$ cat src/rtl/spi_pkg.sv
// spi_pkg: shared state encoding and default widths for the SPI clock generator
package spi_pkg;
  typedef enum logic {IDLE, RUN} state_t;
  localparam int DEF_DIV_W = 16;
  localparam int DEF_CNT_W = 8;
endpackage

$ cat src/rtl/spi_sclk_gen.sv
// spi_sclk_gen: programmable SPI SCLK divider with CPOL and edge strobes; optional period count via SPI_SCLK_GEN_EDGE_CNT_EN
module spi_sclk_gen
  import spi_pkg::*;
#(
  parameter int DIV_W = DEF_DIV_W,
  parameter int CNT_W = DEF_CNT_W
) (
  input  logic             clk_in,
  input  logic             rst_n,
  input  logic             en,
  input  logic [DIV_W-1:0] half_period,
  input  logic             cpol,
`ifdef SPI_SCLK_GEN_EDGE_CNT_EN
  input  logic [CNT_W-1:0] n_periods,
  output logic             done,
`endif
  output logic             sclk_out,
  output logic             lead_stb,
  output logic             trail_stb,
  output logic             busy
);
  if (DIV_W < 1 || CNT_W < 1) begin : g_param_chk
    $error("spi_sclk_gen: DIV_W and CNT_W must be at least 1");
  end
  state_t state, state_n;
  logic [DIV_W-1:0] cnt, cnt_n, hp, hp_n;
  logic cpol_l, cpol_n, sclk_n, lead_n, trail_n, busy_n, wrap, start;
  assign wrap = cnt == hp - DIV_W'(1);
`ifdef SPI_SCLK_GEN_EDGE_CNT_EN
  logic [CNT_W-1:0] np, np_n, per_cnt, per_n;
  logic done_n, hold, hold_n;
  assign start = en & ~hold;
`else
  assign start = en;
`endif
  // next-state and next-output logic; a stop is only taken at a leading boundary so no phase is truncated
  always_comb begin
    state_n = state;
    cnt_n = cnt;
    hp_n = hp;
    cpol_n = cpol_l;
    sclk_n = sclk_out;
    lead_n = 1'b0;
    trail_n = 1'b0;
    busy_n = busy;
`ifdef SPI_SCLK_GEN_EDGE_CNT_EN
    np_n = np;
    per_n = per_cnt;
    done_n = 1'b0;
    hold_n = hold & en;
`endif
    if (state == IDLE) begin
      sclk_n = cpol;
      if (start) begin
        state_n = RUN;
        busy_n = 1'b1;
        cnt_n = '0;
        hp_n = (half_period == '0) ? DIV_W'(1) : half_period;
        cpol_n = cpol;
`ifdef SPI_SCLK_GEN_EDGE_CNT_EN
        np_n = (n_periods == '0) ? CNT_W'(1) : n_periods;
        per_n = '0;
`endif
      end
    end else begin
      cnt_n = wrap ? '0 : cnt + DIV_W'(1);
      if (wrap && sclk_out == cpol_l) begin
        if (en) begin
          sclk_n = ~sclk_out;
          lead_n = 1'b1;
        end else begin
          state_n = IDLE;
          busy_n = 1'b0;
        end
      end else if (wrap) begin
        sclk_n = ~sclk_out;
        trail_n = 1'b1;
`ifdef SPI_SCLK_GEN_EDGE_CNT_EN
        per_n = per_cnt + CNT_W'(1);
        if (per_n == np) begin
          state_n = IDLE;
          busy_n = 1'b0;
          done_n = 1'b1;
          hold_n = 1'b1;
        end
`endif
      end
    end
  end
  // state and registered outputs with synchronous active-low reset
  always_ff @(posedge clk_in) begin
    if (!rst_n) begin
      state <= IDLE;
      cnt <= '0;
      hp <= DIV_W'(1);
      cpol_l <= 1'b0;
      sclk_out <= 1'b0;
      lead_stb <= 1'b0;
      trail_stb <= 1'b0;
      busy <= 1'b0;
`ifdef SPI_SCLK_GEN_EDGE_CNT_EN
      np <= CNT_W'(1);
      per_cnt <= '0;
      done <= 1'b0;
      hold <= 1'b0;
`endif
    end else begin
      state <= state_n;
      cnt <= cnt_n;
      hp <= hp_n;
      cpol_l <= cpol_n;
      sclk_out <= sclk_n;
      lead_stb <= lead_n;
      trail_stb <= trail_n;
      busy <= busy_n;
`ifdef SPI_SCLK_GEN_EDGE_CNT_EN
      np <= np_n;
      per_cnt <= per_n;
      done <= done_n;
      hold <= hold_n;
`endif
    end
  end
endmodule

$ cat config.mk
export PLATFORM = ihp-sg13g2
export DESIGN_NAME = spi_sclk_gen
export DESIGN_NICKNAME = d
export VERILOG_FILES = /design/src/rtl/spi_pkg.sv /design/src/rtl/spi_sclk_gen.sv
export SDC_FILE = /design/constraint.sdc
export NUM_CORES = 1
export LEC_CHECK = 0
export BUFFER_PORTS_ARGS = -buffer_cell sg13g2_buf_4
export CAP_MARGIN = 20
export CORE_MARGIN = 22
export CORE_UTILIZATION = 37
export CTS_CLUSTER_DIAMETER = 40
export DETAILED_ROUTE_END_ITERATION = 6
export PLACE_DENSITY_LB_ADDON = 0.15
export RECOVER_POWER = 50
export SETUP_SLACK_MARGIN = 0.4
export SLEW_MARGIN = 20
export SYNTH_ARGS = -nofsm -noshare
export SYNTH_HDL_FRONTEND = slang
export SYNTH_SLANG_ARGS = --single-unit
$ cat constraint.sdc
create_clock -name clk_in -period 4.75 [get_ports clk_in]
set_input_delay 0.7125 -clock clk_in [delete_from_list [all_inputs] [get_ports clk_in]]
set_output_delay 0.7125 -clock clk_in [all_outputs]
set_load 0.01 [all_outputs]
$ cat ihp-sg13g2_excerpts/config.mk
# Excerpt of ihp-sg13g2/config.mk
# The design's config.mk overrides what is set with ?=.
export DONT_USE_CELLS += \
sg13g2_lgcp_1 \
sg13g2_sighold \
sg13g2_slgcp_1 \
sg13g2_dfrbp_2
export MIN_ROUTING_LAYER    ?= Metal2
export MAX_ROUTING_LAYER    ?= Metal5
$ cat ihp-sg13g2_excerpts/tech.lef
# Excerpt of ihp-sg13g2/lef/sg13g2_tech.lef
LAYER Metal2
  TYPE ROUTING ;
  DIRECTION VERTICAL ;
  PITCH 0.48 ;
  WIDTH 0.20 ;
END Metal2
LAYER Metal3
  TYPE ROUTING ;
  DIRECTION HORIZONTAL ;
  PITCH 0.42 ;
  WIDTH 0.20 ;
END Metal3
LAYER Metal4
  TYPE ROUTING ;
  DIRECTION VERTICAL ;
  PITCH 0.48 ;
  WIDTH 0.20 ;
END Metal4
LAYER Metal5
  TYPE ROUTING ;
  DIRECTION HORIZONTAL ;
  PITCH 0.42 ;
  WIDTH 0.20 ;
END Metal5
# Excerpt of ihp-sg13g2/lef/sg13g2_stdcell.lef
SITE CoreSite
  CLASS CORE ;
  SIZE 0.48 BY 3.78 ;
END CoreSite
$ cat ihp-sg13g2_excerpts/setRC.tcl
# Excerpt of ihp-sg13g2/setRC.tcl
# kohm/um and pF/um, for estimates until the routed wires are extracted.
set_layer_rc -layer Metal2 -resistance 2.53519E-03 -capacitance 1.69121E-04
set_layer_rc -layer Metal3 -resistance 1.54329E-03 -capacitance 1.82832E-04
set_layer_rc -layer Metal4 -resistance 6.31424E-04 -capacitance 1.66454E-04
set_layer_rc -layer Metal5 -resistance 6.84051E-04 -capacitance 8.57431E-05
set_wire_rc -signal -resistance 2.07259E-03 -capacitance 1.73072E-04
set_wire_rc -clock -resistance 2.48603E-03 -capacitance 1.44812E-04
$ cat ihp-sg13g2_excerpts/cells.lib
/* An excerpt, not the whole library; the values are those that the flow read. It holds, for a
   selection of cell families, the type with the most instances after synthesis (run 1). Some cells
   of the worst setup path after synthesis (run 1) are included. Delay tables are given for some
   arcs of that path, cut to the rows and columns near its slews and loads. Of an arc's conditions,
   only those that set its delay on the path are kept. The other tables are samples, cut to their
   first index points. Everything else is left out. */
/* ihp-sg13g2/lib/sg13g2_stdcell_typ_1p20V_25C.lib */
library (sg13g2_stdcell_typ_1p20V_25C) {
  delay_model : table_lookup;
  capacitive_load_unit (1,pf);
  leakage_power_unit : "1pW";
  time_unit : "1ns";
  voltage_unit : "1V";
  input_threshold_pct_fall : 50;
  input_threshold_pct_rise : 50;
  nom_temperature : 25;
  nom_voltage : 1.2;
  output_threshold_pct_fall : 50;
  output_threshold_pct_rise : 50;
  slew_lower_threshold_pct_fall : 20;
  slew_lower_threshold_pct_rise : 20;
  slew_upper_threshold_pct_fall : 80;
  slew_upper_threshold_pct_rise : 80;
  operating_conditions (sg13g2_stdcell_typ_1p20V_25C) {
    process : 1;
    temperature : 25;
    voltage : 1.2;
  }
  power_lut_template (POWER_7x7ds1) {
    variable_1 : input_transition_time;
    variable_2 : total_output_net_capacitance;
  }
  lu_table_template (TIMING_DELAY_7x7ds1) {
    variable_1 : input_net_transition;
    variable_2 : total_output_net_capacitance;
  }
  power_lut_template (passive_POWER_7x1ds1) {
    variable_1 : input_transition_time;
  }
  cell (sg13g2_and2_1) {
    area : 9.072;
    cell_leakage_power : 137.61;
    pin (X) {
      direction : "output";
      function : "(A*B)";
      max_capacitance : 0.3;
    }
    pin (A) {
      direction : "input";
      capacitance : 0.00254256;
    }
    pin (B) {
      direction : "input";
      capacitance : 0.00253612;
    }
  }
  cell (sg13g2_dfrbpq_1) {
    area : 48.9888;
    cell_leakage_power : 510.516;
    pin (Q) {
      direction : "output";
      function : "IQ";
      max_capacitance : 0.3;
    }
    pin (CLK) {
      direction : "input";
      capacitance : 0.00276968;
      internal_power () {
        rise_power (passive_POWER_7x1ds1) {
          index_1 ("0.0186, 0.0966");
          values ( \
            "0.0110468, 0.0106605" \
          );
        }
      }
    }
    pin (D) {
      direction : "input";
      capacitance : 0.00141962;
    }
    pin (RESET_B) {
      direction : "input";
      capacitance : 0.00508666;
    }
    ff (IQ,IQN) {
      clear : "RESET_B'";
      clocked_on : "CLK";
      next_state : "D";
    }
  }
  cell (sg13g2_mux2_1) {
    area : 18.144;
    cell_leakage_power : 246.339;
    pin (X) {
      direction : "output";
      function : "(!S*A0)+(S*A1)";
      max_capacitance : 0.3;
      internal_power () {
        related_pin : "S";
        rise_power (POWER_7x7ds1) {
          index_1 ("0.0186, 0.0966");
          index_2 ("0.001, 0.0234");
          values ( \
            "0.00907677, 0.00945737", \
            "0.00898543, 0.00934673" \
          );
        }
      }
    }
    pin (A0) {
      direction : "input";
      capacitance : 0.00278055;
    }
    pin (A1) {
      direction : "input";
      capacitance : 0.00288461;
    }
    pin (S) {
      direction : "input";
      capacitance : 0.00505031;
    }
  }
  cell (sg13g2_nand3_1) {
    area : 9.072;
    pin (Y) {
      direction : "output";
      function : "!(A*B*C)";
      max_capacitance : 0.3;
      timing () {
        related_pin : "C";
        timing_sense : negative_unate;
        timing_type : combinational;
        cell_fall (TIMING_DELAY_7x7ds1) {
          index_1 ("0.174, 0.3294");
          index_2 ("0.001, 0.0234");
          values ( \
            "0.099889, 0.250183", \
            "0.123249, 0.295429" \
          );
        }
      }
    }
    pin (A) {
      direction : "input";
      capacitance : 0.00287977;
    }
    pin (B) {
      direction : "input";
      capacitance : 0.00300949;
    }
    pin (C) {
      direction : "input";
      capacitance : 0.00297917;
    }
  }
  cell (sg13g2_nor2_2) {
    area : 10.8864;
    pin (Y) {
      direction : "output";
      function : "!(A+B)";
      max_capacitance : 0.3;
      timing () {
        related_pin : "B";
        timing_sense : negative_unate;
        timing_type : combinational;
        cell_rise (TIMING_DELAY_7x7ds1) {
          index_1 ("0.0186, 0.0966");
          index_2 ("0.001, 0.0234, 0.039");
          values ( \
            "0.0310609, 0.0993172, 0.144975", \
            "0.0515849, 0.133242, 0.179925" \
          );
        }
      }
    }
    pin (A) {
      direction : "input";
      capacitance : 0.00580332;
    }
    pin (B) {
      direction : "input";
      capacitance : 0.00560432;
    }
  }
  cell (sg13g2_nor3_1) {
    area : 9.072;
    pin (Y) {
      direction : "output";
      function : "!(A+B+C)";
      max_capacitance : 0.3;
      timing () {
        related_pin : "B";
        timing_sense : negative_unate;
        timing_type : combinational;
        cell_rise (TIMING_DELAY_7x7ds1) {
          index_1 ("0.0186, 0.0966, 0.174");
          index_2 ("0.001, 0.0234, 0.039");
          values ( \
            "0.0713288, 0.270165, 0.406929", \
            "0.0964829, 0.298894, 0.436026", \
            "0.112423, 0.325133, 0.462346" \
          );
        }
      }
    }
    pin (A) {
      direction : "input";
      capacitance : 0.00301098;
    }
    pin (B) {
      direction : "input";
      capacitance : 0.00302226;
    }
    pin (C) {
      direction : "input";
      capacitance : 0.00289876;
    }
  }
  cell (sg13g2_or2_1) {
    area : 9.072;
    pin (X) {
      direction : "output";
      function : "(A+B)";
      max_capacitance : 0.3;
      timing () {
        related_pin : "B";
        timing_sense : positive_unate;
        timing_type : combinational;
        cell_rise (TIMING_DELAY_7x7ds1) {
          index_1 ("0.0186, 0.0966");
          index_2 ("0.001, 0.0234, 0.039");
          values ( \
            "0.0521907, 0.117816, 0.161141", \
            "0.0863646, 0.152687, 0.196159" \
          );
        }
      }
    }
    pin (A) {
      direction : "input";
      capacitance : 0.00246875;
    }
    pin (B) {
      direction : "input";
      capacitance : 0.00229712;
    }
  }
  cell (sg13g2_xor2_1) {
    area : 14.5152;
    pin (X) {
      direction : "output";
      function : "(A^B)";
      max_capacitance : 0.3;
      timing () {
        related_pin : "B";
        timing_sense : positive_unate;
        timing_type : combinational;
        when : "!A";
        cell_fall (TIMING_DELAY_7x7ds1) {
          index_1 ("0.0186, 0.0966");
          index_2 ("0.001, 0.0234");
          values ( \
            "0.0809645, 0.141876", \
            "0.112178, 0.174534" \
          );
        }
      }
    }
    pin (A) {
      direction : "input";
      capacitance : 0.00574527;
    }
    pin (B) {
      direction : "input";
      capacitance : 0.00513561;
    }
  }
}
# Use of the excerpt's cells after synthesis (run 1)
# synth_cells_by_type
lib_cell	n	area_um2
dfrbpq_1	38	1861.6
and2_1	19	172.4
mux2_1	18	326.6
xor2_1	17	246.8
nor2_2	10	108.9
nor3_1	9	81.6
nand3_1	7	63.5
or2_1	6	54.4
types not in the excerpt (27)	128	1297.2
all cells	252	4212.9

# Cell delays on the worst setup path before layout (run 1)
# OpenSTA, ideal clock, no wires.
# synth_launch
path_kind	input port to flip-flop
input_arrival_ns	0.7125
# synth_arcs
lib_cell	pins	edges	input_transition_ns	load_cap_pF	arc_delay_ns	out_arrival_ns
or2_1	B to X	rise to rise	0.0000	0.0146	0.0839	0.7964
nand4_1	C to Y	rise to fall	0.0696	0.0130	0.1924	0.9888
or3_1	A to X	fall to fall	0.1797	0.0140	0.2241	1.2128
nor3_1	B to Y	fall to rise	0.0680	0.0113	0.1798	1.3926
nand3_1	C to Y	rise to fall	0.1862	0.0050	0.1292	1.5219
xor2_1	B to X	fall to fall	0.0791	0.0055	0.1175	1.6394
nor2_2	B to Y	fall to rise	0.0621	0.0014	0.0439	1.6833
# synth_path_end
arrival_time_ns	1.6833
required_ns	4.6301
setup_slack_ns	2.9468

==> results of run 1 <==
## cell type report
class,count,area (um^2),share of cell area (%)
Sequential cell,38,1860,37.9
Timing Repair Buffer,31,385,7.83
Clock buffer,9,131,2.66
Tie cell,38,276,5.62
Multi-Input combinational cell,193,2190,44.5
Clock inverter,2,10.9,0.222
Inverter,11,59.9,1.22
## report_power, final
| group | switching [W] | internal [W] |
|---|---|---|
| Sequential | 0.00000895 | 0.000446 |
| Combinational | 0.0000366 | 0.0000390 |
| Clock | 0.0000733 | 0.0000706 |
## path summary, 6_finish.rpt
kind,from,endpoint,cells past startpoint
worst max-delay path,hp[0],cnt[11],8
worst min-delay path,busy,busy,2
worst max register to register,hp[0],cnt[11],8
worst min register to register,busy,busy,2
## logic make-up after synthesis
family          Yosys count
simple gates            126
compound gates           20
other cells               1
buf+inv                  20
flops                    38
xor+xnor                 27
mux                      20
## layout by cell type, fill, tap and decap left out, drive strengths merged, types with 5 or more instances in the layout
cell type and count:
tiehi 38, o21ai 10, and2 19, dfrbpq 38, nand2 17, buf 36
nor2 25, xnor2 10, inv 13, xor2 17, nand4 5, nand3b 6
mux2 20, nor2b 7, nor4 8, or2 6, nand3 7, nor3 9
## layer usage
layer	global-route usage [%]	vias up
Metal1	-	992
Metal4	0.0419	0
Metal2	12.4	775
Metal3	7.47	22
Metal5	0	-
## worst min-delay path: stages, from the launching register on
cell	delay (ns)
dfrbpq_1	0.18
o21ai_1	0.09
nor2b_1	0.03
## synth_stat cells, types with 2 or more instances
| cell | n |
|---|---|
| and4_1 | 4 |
| a21oi_1 | 3 |
| o21ai_1 | 10 |
| buf_1 | 5 |
| nor2_1 | 15 |
| nor2_2 | 10 |
| dfrbpq_1 | 38 |
| buf_4 | 2 |
| or3_1 | 2 |
| a22oi_1 | 3 |
| or4_1 | 2 |
| nor4_1 | 7 |
| mux2_2 | 2 |
| mux2_1 | 18 |
| nor2b_1 | 7 |
| a221oi_1 | 2 |
| and3_1 | 4 |
| inv_1 | 11 |
| and2_1 | 19 |
| xnor2_1 | 10 |
| nand2_1 | 17 |
| nand3b_1 | 6 |
| nand3_1 | 7 |
| nand4_1 | 5 |
| xor2_1 | 17 |
| nand2b_1 | 4 |
| or2_1 | 6 |
| nor3_1 | 9 |
## sequential cells by signal, indices dropped and copies added, names as in the netlist
name	cells
cnt	16
sclk_out	1
cpol_l	1
state	1
busy	1
hp	16
trail_stb	1
lead_stb	1
## stage by stage
step                hold WS [ns]  std cells
floorplan                  0.334        289
global placement           0.320        311
detailed placement         0.324        311
CTS                        0.336        322
global route               0.343        322
finish                     0.333        322
==> flow_summary_export.csv, run 1 <==
group,metric,value,unit
worst_setup_path,slowest_stage,"or4_1",
sta,finalMaxSlewViolations,0,
clock_network,cts_root_buf,"buf_4",
logic_synthesis,synthCells,252,
routing,wl_per_cell,22.9,um
logic_synthesis,synth_warnings,1,
place,port_buffers,23,
logic_synthesis,synth-seq-area-share,44.2,%
sta,tns,0,ns
logic_synthesis,syn-cell-area,4210,um^2
routing,postRouteAntennaNets,0,
sta,max_freq,489,MHz
sta,rsz0062_at_grt,"false",
clock_network,cts_setup_buffers,0,
sta,fin_worst_skew,0.00515,ns
clock_network,numCtsBuffers,9,
place,pre_cts_ws,2.60,ns
sta,worstMarginPinSlew,0.288,ns
worst_setup_path,critPathMaxFanout,8,
global_route,grt_overflow,0,
global_route,grt_max_degree,9,
clock_network,clock_sinks,38,
status,status,"completed",
floorplanning,initial_core_util,37.4,%
min_path,hp-class,"reg2reg",
cells_and_area,finalInstanceArea,4910,um^2
logic_synthesis,synth_top_cell_area_share,44.2,%
routing,drt-total-wl,7370,um
logic_synthesis,synth-simple-area-share,29.0,%
routing,metal2Wirelength,4100,um
logic_synthesis,ys_ff_latch,38,
power_and_ir_drop,power_density,137,nW/um^2
cells_and_area,diodes,0,
clock_network,path_clk_slew,0.04,ns
sta,min_period,2.05,ns
routing,drc,0,
logic_synthesis,synth_xor_area_share,9.30,%
logic_synthesis,synth_compound_area_share,4.91,%
global_route,grt_pass1_wl,11800,um
power_and_ir_drop,finalPower,0.000675,W
power_and_ir_drop,leakagePower,413,nW
cells_and_area,final_nets,342,
worst_setup_path,required,4.86,ns
cells_and_area,fillCellCount,713,
clock_network,hold_buffers,0,
power_and_ir_drop,vdd_drop_max,0.000775,V
cells_and_area,fin_util,43.5,%
routing,wl_metal4,111,um
cells_and_area,drive_above_1_share,13.0,%
floorplanning,dieArea,22700,um^2
place,dp_hpwl,5770,um
clock_network,cts.path.max_buffers,2,
logic_synthesis,synth.distinct_cells,35,
clock_network,cts_resized,0,
worst_setup_path,endpoint_kind,"flip-flop",
logic_synthesis,post_synth.cell_area_avg,16.7,um^2
global_route,grt_antenna_before_repair,0,
worst_setup_path,critPathLaunchType,"flip-flop",
sta,fanout_violations,0,
floorplanning,ios,24,
worst_setup_path,path_cells,"or4_1, nor3_1, mux2_1, a22oi_1, and4_1, a21o_2, buf_1, nor2_1",
clock_network,htree_levels,3,
cells_and_area,syn2layout_area_growth,16.5,%
sta,finalSetupViolCount,0,
place,placed_cell_area,4780,um^2
worst_setup_path,critPathKind,"reg2reg",
routing,firstDrtPassIters,4,
logic_synthesis,netlist.top_cell.by_area,"dfrbpq_1",
global_route,grt_pass1_vias,1906,
routing,highest_layer,"Metal4",
worst_setup_path,r2r_slack,2.70,ns
routing,viasPerCell,5.56,
logic_synthesis,synth_comb_area_leader,"simple AND/OR/NAND/NOR gates",
sta,finalCritPeriodShare,43.1,%
worst_setup_path,cp_top_family,"simple AND/OR/NAND/NOR gates",
routing,wl_metal3,3160,um
floorplanning,die_w,151,um
clock_network,insertion_delay,0.23,ns
job,cap_violations,0,
floorplanning,core_area,11300,um^2
logic_synthesis,synthTopCellsByArea,"dfrbpq_1 (44%), mux2_1 (7.8%), xor2_1 (5.9%)",
worst_setup_path,cp_data_arrival_time,2.15,ns
global_route,track_usage,4.83,%
clock_network,tritoncts,"done",
sta,slew_headroom,88.5,%
worst_setup_path,slowest_delay,0.31,ns
floorplanning,tapCellCount,0,
logic_synthesis,ys.flop_type,"dfrbpq_1",
routing,vias,1789,
sta,final_hold_viol_count,0,
floorplanning,die_h,151,um
worst_setup_path,crit_buf_inv,1,
routing,drtIter0Drc,91,
logic_synthesis,synthMuxAreaShare,8.70,%
floorplanning,rows,28,
sta,setup_ws,2.70,ns
place,gp_congestion,0.497,
Note: power is estimated with default switching activity, not from simulation.
==> inputs of run 2 (changes only) <==
==> constraint.sdc (replaced) <==
create_clock -name clk_in -period 2.1 [get_ports clk_in]
set_input_delay 0.315 -clock clk_in [delete_from_list [all_inputs] [get_ports clk_in]]
set_output_delay 0.315 -clock clk_in [all_outputs]
set_load 0.01 [all_outputs]
==> run 2 against run 1 <==
Design area grew 4.4%. Routed wire length rose by 0.47%. Clock power grew 120%. Global-route usage about the same. Hold slack worse by 0.070 ns. Fmax rose by 18%. Setup slack lost 2.3 ns. Register-to-register slack lost 2.3 ns. Combinational power increased to 2.6 times the previous value. Non-clock buffer count up 14. Sequential power up 130%. First-iteration DRC count decreased by 34%.
==> flow_summary_export.csv, run 2 (synthesis results as in run 1) <==
group,metric,value,unit
status,status,"completed",
worst_setup_path,cp_data_arrival_time,1.84,ns
routing,vias,1823,
floorplanning,ios,24,
cells_and_area,final_cell_mix,"tiehi (38), dfrbpq_1 (33), buf_4 (28)",
power_and_ir_drop,vdd_drop_max,0.00268,V
clock_network,tritoncts,"done",
sta,min_period,1.73,ns
global_route,grt_pass1_wl,11800,um
floorplanning,dieArea,22700,um^2
sta,max_freq,579,MHz
clock_network,cts.path.max_buffers,2,
floorplanning,tapCellCount,0,
min_path,hp-class,"in2reg",
floorplanning,initial_core_util,37.4,%
clock_network,hold_buffers,0,
place,dp_hpwl,5750,um
sta,finalSetupViolCount,0,
cells_and_area,syn2layout_area_growth,21.6,%
cells_and_area,fillCellCount,690,
worst_setup_path,endpoint_kind,"flip-flop",
cells_and_area,diodes,0,
worst_setup_path,r2r_start,"hp[1]",
place,port_buffers,23,
clock_network,numCtsBuffers,9,
routing,wl_metal3,3240,um
min_path,hp-start,"rst_n",
worst_setup_path,critPathMaxFanout,4,
cells_and_area,top_regs,"cnt: 16 flops, hp: 16 flops",
routing,drc,0,
global_route,grt_pass1_vias,1904,
job,cap_violations,0,
routing,drtIter0Drc,60,
floorplanning,die_w,151,um
place,gp_congestion,0.497,
global_route,grt_antenna_before_repair,0,
clock_network,htree_levels,3,
cells_and_area,mostFrequentLayoutCell,"tiehi",
sta,slew_headroom,88.9,%
clock_network,clock_sinks,38,
routing,viasPerCell,5.43,
floorplanning,die_h,151,um
routing,postRouteAntennaNets,0,
global_route,track_usage,4.84,%
global_route,grt_overflow,0,
clock_network,cts_root_buf,"buf_4",
sta,fanout_violations,0,
sta,rsz0062_at_grt,"true",
cells_and_area,finalInstanceArea,5120,um^2
worst_setup_path,critPathKind,"reg2reg",
sta,finalMaxSlewViolations,0,
floorplanning,core_area,11300,um^2
power_and_ir_drop,finalPower,0.00155,W
routing,wl_metal4,96,um
global_route,grt_max_degree,9,
sta,fin_worst_skew,0.00628,ns
place,placed_cell_area,4800,um^2
cells_and_area,multiInputGateArea,2240,um^2
clock_network,insertion_delay,0.23,ns
power_and_ir_drop,power_density,302,nW/um^2
clock_network,path_clk_slew,0.04,ns
cells_and_area,drive_above_1_share,18.2,%
sta,final_hold_viol_count,0,
worst_setup_path,worstSetupStartpoint,"hp[1]",
worst_setup_path,required,2.22,ns
cells_and_area,seqCellArea,1870,um^2
worst_setup_path,critPathLaunchType,"flip-flop",
routing,drt-total-wl,7410,um
sta,worstMarginPinSlew,0.278,ns
floorplanning,rows,28,
routing,wl_per_cell,22.1,um
routing,firstDrtPassIters,4,
sta,finalCritPeriodShare,82.3,%
sta,timing.hold.ws,0.263,ns
cells_and_area,final_nets,356,
power_and_ir_drop,leakagePower,406,nW
routing,metal2Wirelength,4070,um
sta,tns,0,ns
## run 2: path summary, 6_finish.rpt
path	to	slack, ns	cells past startpoint
setup / recovery	sclk_out	0.37	10
hold / removal	cpol_l	0.26	2
setup reg to reg	sclk_out	0.37	10
hold reg to reg	busy	0.34	2
## run 2: power by group
part / switching (W) / internal (W) / total, W
sequential: 0.0000212 / 0.00101 / 0.00103
combinational: 0.0000901 / 0.000104 / 0.000194
clock: 0.000160 / 0.000160 / 0.000320
## run 2: repair_timing
action,4_1_cts,5_1_grt
resized for setup,3,17
setup endpoints to repair,14,21
setup buffers,3,8
pin swaps,2,20
## run 2: routing by layer
metal / GRT usage (%) / up-vias / share of wire, %
Metal5: 0 / - / 0
Metal4: 0 / 0 / 1.3
Metal3: 7.66 / 25 / 44
Metal2: 12.3 / 774 / 55
Metal1: - / 1024 / -
## run 2: layout make-up
| cell class | count | area share (%) |
|---|---|---|
| repair buffers | 45 | 10.5 |
| multi-input cells | 193 | 43.7 |
| inverters | 11 | 1.17 |
| tie cells | 38 | 5.38 |
| clock inverters | 2 | 0.212 |
| flip-flops and latches | 38 | 36.5 |
| clock buffers | 9 | 2.55 |
## run 2: worst max-delay path, cell delays in order (launching register included)
cell	delay [ns]
dfrbpq_2	0.20
or4_1	0.28
buf_8	0.11
nor4_2	0.13
buf_2	0.13
nand4_1	0.12
nand3b_1	0.10
and4_1	0.21
buf_8	0.10
mux2_2	0.17
nand2b_1	0.08
## run 2: per-stage QoR
step                utilization (%)  setup WS, ns  std cells
finish                         45.4         0.372        336
floorplan                         -         0.478        289
global placement               42.6         0.298        314
global route                   45.4         0.292        336
CTS                            44.2         0.321        328
detailed placement             42.6         0.251        314
==> inputs of run 3 (changes only) <==
--- a/config.mk
+++ b/config.mk
@@ -5,6 +5,7 @@
 export SDC_FILE = /design/constraint.sdc
 export NUM_CORES = 1
 export LEC_CHECK = 0
+export ABC_AREA = 1
 export BUFFER_PORTS_ARGS = -buffer_cell sg13g2_buf_4
 export CAP_MARGIN = 20
 export CORE_MARGIN = 22
==> constraint.sdc (replaced) <==
create_clock -name clk_in -period 1.7 [get_ports clk_in]
set_input_delay 0.255 -clock clk_in [delete_from_list [all_inputs] [get_ports clk_in]]
set_output_delay 0.255 -clock clk_in [all_outputs]
set_load 0.01 [all_outputs]
==> run 3 against run 2 <==
The run now ends with negative setup slack unresolved. Fmax down 10%. Utilization up 5.3 points. Power up 24%. Flip-flop and latch count unchanged. Global-route usage up 0.077 points. Critical path depth up 7. Sequential share of layout area down 1.6 points.
==> flow_summary_export.csv, run 3 <==
group,metric,value,unit
status,status,"finished, violations left",
status,violations,"negative setup slack",
sta,slew_headroom,90.8,%
routing,viasPerCell,4.82,
global_route,metal3_usage,7.08,%
sta,fin_worst_skew,0.00318,ns
sta,timing.hold.ws,0.195,ns
global_route,grt_pass1_vias,2111,
sta,fanout_violations,0,
logic_synthesis,synth_comb_area_leader,"simple AND/OR/NAND/NOR gates",
logic_synthesis,synthTopCellsByArea,"dfrbpq_1 (47%), nand2_1 (11%), nor2_1 (5.5%)",
cells_and_area,diodes,0,
cells_and_area,top_regs,"cnt: 16 flops, hp: 16 flops",
cells_and_area,drive_above_1_share,17.5,%
global_route,grt_max_degree,9,
floorplanning,rows,27,
worst_setup_path,critPathMaxFanout,4,
routing,firstDrtPassIters,4,
worst_setup_path,endpoint_kind,"flip-flop",
sta,finalSetupViolCount,21,
cells_and_area,syn2layout_area_growth,34.3,%
worst_setup_path,critPathKind,"reg2reg",
routing,metal2Wirelength,4520,um
floorplanning,tapCellCount,0,
worst_setup_path,required,1.82,ns
worst_setup_path,critPathLaunchType,"flip-flop",
floorplanning,ios,24,
global_route,grt_overflow,0,
power_and_ir_drop,power_density,360,nW/um^2
floorplanning,core_area,10500,um^2
sta,finalCritPeriodShare,113,%
place,port_buffers,23,
job,cap_violations,0,
power_and_ir_drop,leakagePower,344,nW
logic_synthesis,synth-seq-area-share,46.8,%
routing,drt-total-wl,7320,um
routing,wl_per_cell,17.4,um
routing,vias,2036,
logic_synthesis,synthTopCellsByCount,"nand2_1 (63), dfrbpq_1 (38), inv_1 (36)",
sta,finalMaxSlewViolations,0,
sta,max_freq,520,MHz
routing,wl_metal4,54,um
logic_synthesis,ys.flop_type,"dfrbpq_1",
place,dp_hpwl,6030,um
logic_synthesis,synth.distinct_cells,23,
logic_synthesis,synth_xor_area_share,4.74,%
cells_and_area,fillCellCount,644,
power_and_ir_drop,vdd_drop_max,0.00412,V
floorplanning,die_w,148,um
global_route,grtUsagemetal2,13.4,%
place,pre_cts_ws,-0.238,ns
global_route,grtUsagemetal4,0,%
global_route,grt_antenna_before_repair,0,
logic_synthesis,post_synth.cell_area_avg,13.7,um^2
clock_network,htree_levels,3,
sta,setup_ws,-0.225,ns
clock_network,path_clk_slew,0.04,ns
clock_network,cts_root_buf,"buf_4",
sta,worstMarginPinSlew,0.229,ns
routing,wl_metal3,2750,um
global_route,track_usage,4.92,%
floorplanning,die_h,148,um
routing,drc,0,
logic_synthesis,ys_ff_latch,38,
routing,drtIter0Drc,108,
logic_synthesis,synthCells,291,
logic_synthesis,synth_top_cell_area_share,46.8,%
sta,min_period,1.92,ns
place,gp_congestion,0.492,
clock_network,numCtsBuffers,9,
worst_setup_path,cp_data_arrival_time,2.04,ns
logic_synthesis,netlist.top_cell.by_area,"dfrbpq_1",
cells_and_area,fin_util,50.7,%
clock_network,tritoncts,"done",
logic_synthesis,synth_warnings,1,
clock_network,cts.path.max_buffers,2,
global_route,top_usage_layer,"Metal2",
cells_and_area,final_nets,442,
routing,postRouteAntennaNets,0,
sta,rsz0062_at_grt,"true",
min_path,hp-class,"in2reg",
cells_and_area,mostFrequentLayoutCell,"nand2_1",
logic_synthesis,synthMuxAreaShare,0,%
logic_synthesis,synth-simple-area-share,30.9,%
clock_network,clock_sinks,38,
clock_network,hold_buffers,0,
clock_network,insertion_delay,0.23,ns
floorplanning,initial_core_util,37.8,%
global_route,grt_pass1_wl,12000,um
sta,final_hold_viol_count,0,
sta,tns,-4.09,ns
logic_synthesis,synth_compound_area_share,10.7,%
logic_synthesis,syn-cell-area,3980,um^2
cells_and_area,final_cell_mix,"nand2_1 (57), buf_1 (56), inv_1 (38), tiehi (38), dfrbpq_1 (36)",
floorplanning,dieArea,21800,um^2
logic_synthesis,synth_most_common_cell,"nand2_1",
-- run 3: final timing paths --
path | start | end | slack, ns | cells past startpoint
max reg2reg | hp[0] | sclk_out | -0.22 | 17
max | hp[0] | sclk_out | -0.22 | 17
min reg2reg | hp[13] | hp[13] | 0.33 | 2
min | half_period[15] | hp[15] | 0.19 | 3
-- run 3: critical path, cell delays in order, from the launching register on --
cell      delay, ns
dfrbpq_2       0.19
nor2_2         0.07
nand4_1        0.12
buf_2          0.11
nor3_2         0.13
nand4_1        0.11
buf_2          0.11
nor3_2         0.11
nand3_1        0.17
buf_1          0.10
nand2_1        0.04
nand2_1        0.05
nand2_1        0.05
nand3_1        0.12
buf_2          0.12
o21ai_1        0.09
nand2_1        0.06
nor2b_1        0.07
-- run 3: layout make-up --
| type | instances | area [um^2] | share of cell area, % |
|---|---|---|---|
| repair buffers | 89 | 875 | 16.4 |
| clock buffers | 9 | 131 | 2.45 |
| inverters | 37 | 203 | 3.80 |
| multi-input cells | 209 | 1980 | 37.1 |
| flip-flops and latches | 38 | 1870 | 34.9 |
| tie cells | 38 | 276 | 5.16 |
| clock inverters | 2 | 10.9 | 0.204 |
-- run 3: what timing repair did --
item | CTS | global route
pin swaps | 11 | 10
resized for setup | 25 | 7
setup buffers | 7 | 2
setup endpoints to repair | 21 | 21
-- run 3: routing by layer --
metal / vias to the layer above / part of all wire (%)
Metal1: 1198 / -
Metal2: 828 / 62
Metal3: 10 / 37
Metal4: 0 / 0.74
Metal5: - / 0
-- run 3: cells by family (layout without fill, tap and decap cells) --
group	Yosys count	in the layout
AOI/OAI and AO/OA	47	47
and+or+nand+nor	149	149
other	1	38
buffers and inverters	43	137
DFF	38	38
xor gates and xnor gates	13	13
-- run 3: where the power goes --
group          switching [W]  internal, W  total (W)
clock network       0.000207     0.000197   0.000405
logic               0.000136     0.000115   0.000251
registers          0.0000154      0.00125    0.00127
-- run 3: stage by stage --
| step | std cells | cell area [um^2] | power [W] |
|---|---|---|---|
| final | 422 | 5340 | 0.00192 |
| after global routing | 422 | 5340 | 0.00201 |
| after CTS | 420 | 5310 | 0.00193 |
| after detailed placement | 402 | 4970 | 0.00151 |
| after global placement | 402 | 4970 | 0.00151 |
| after floorplan | 328 | 4250 | 0.00142 |
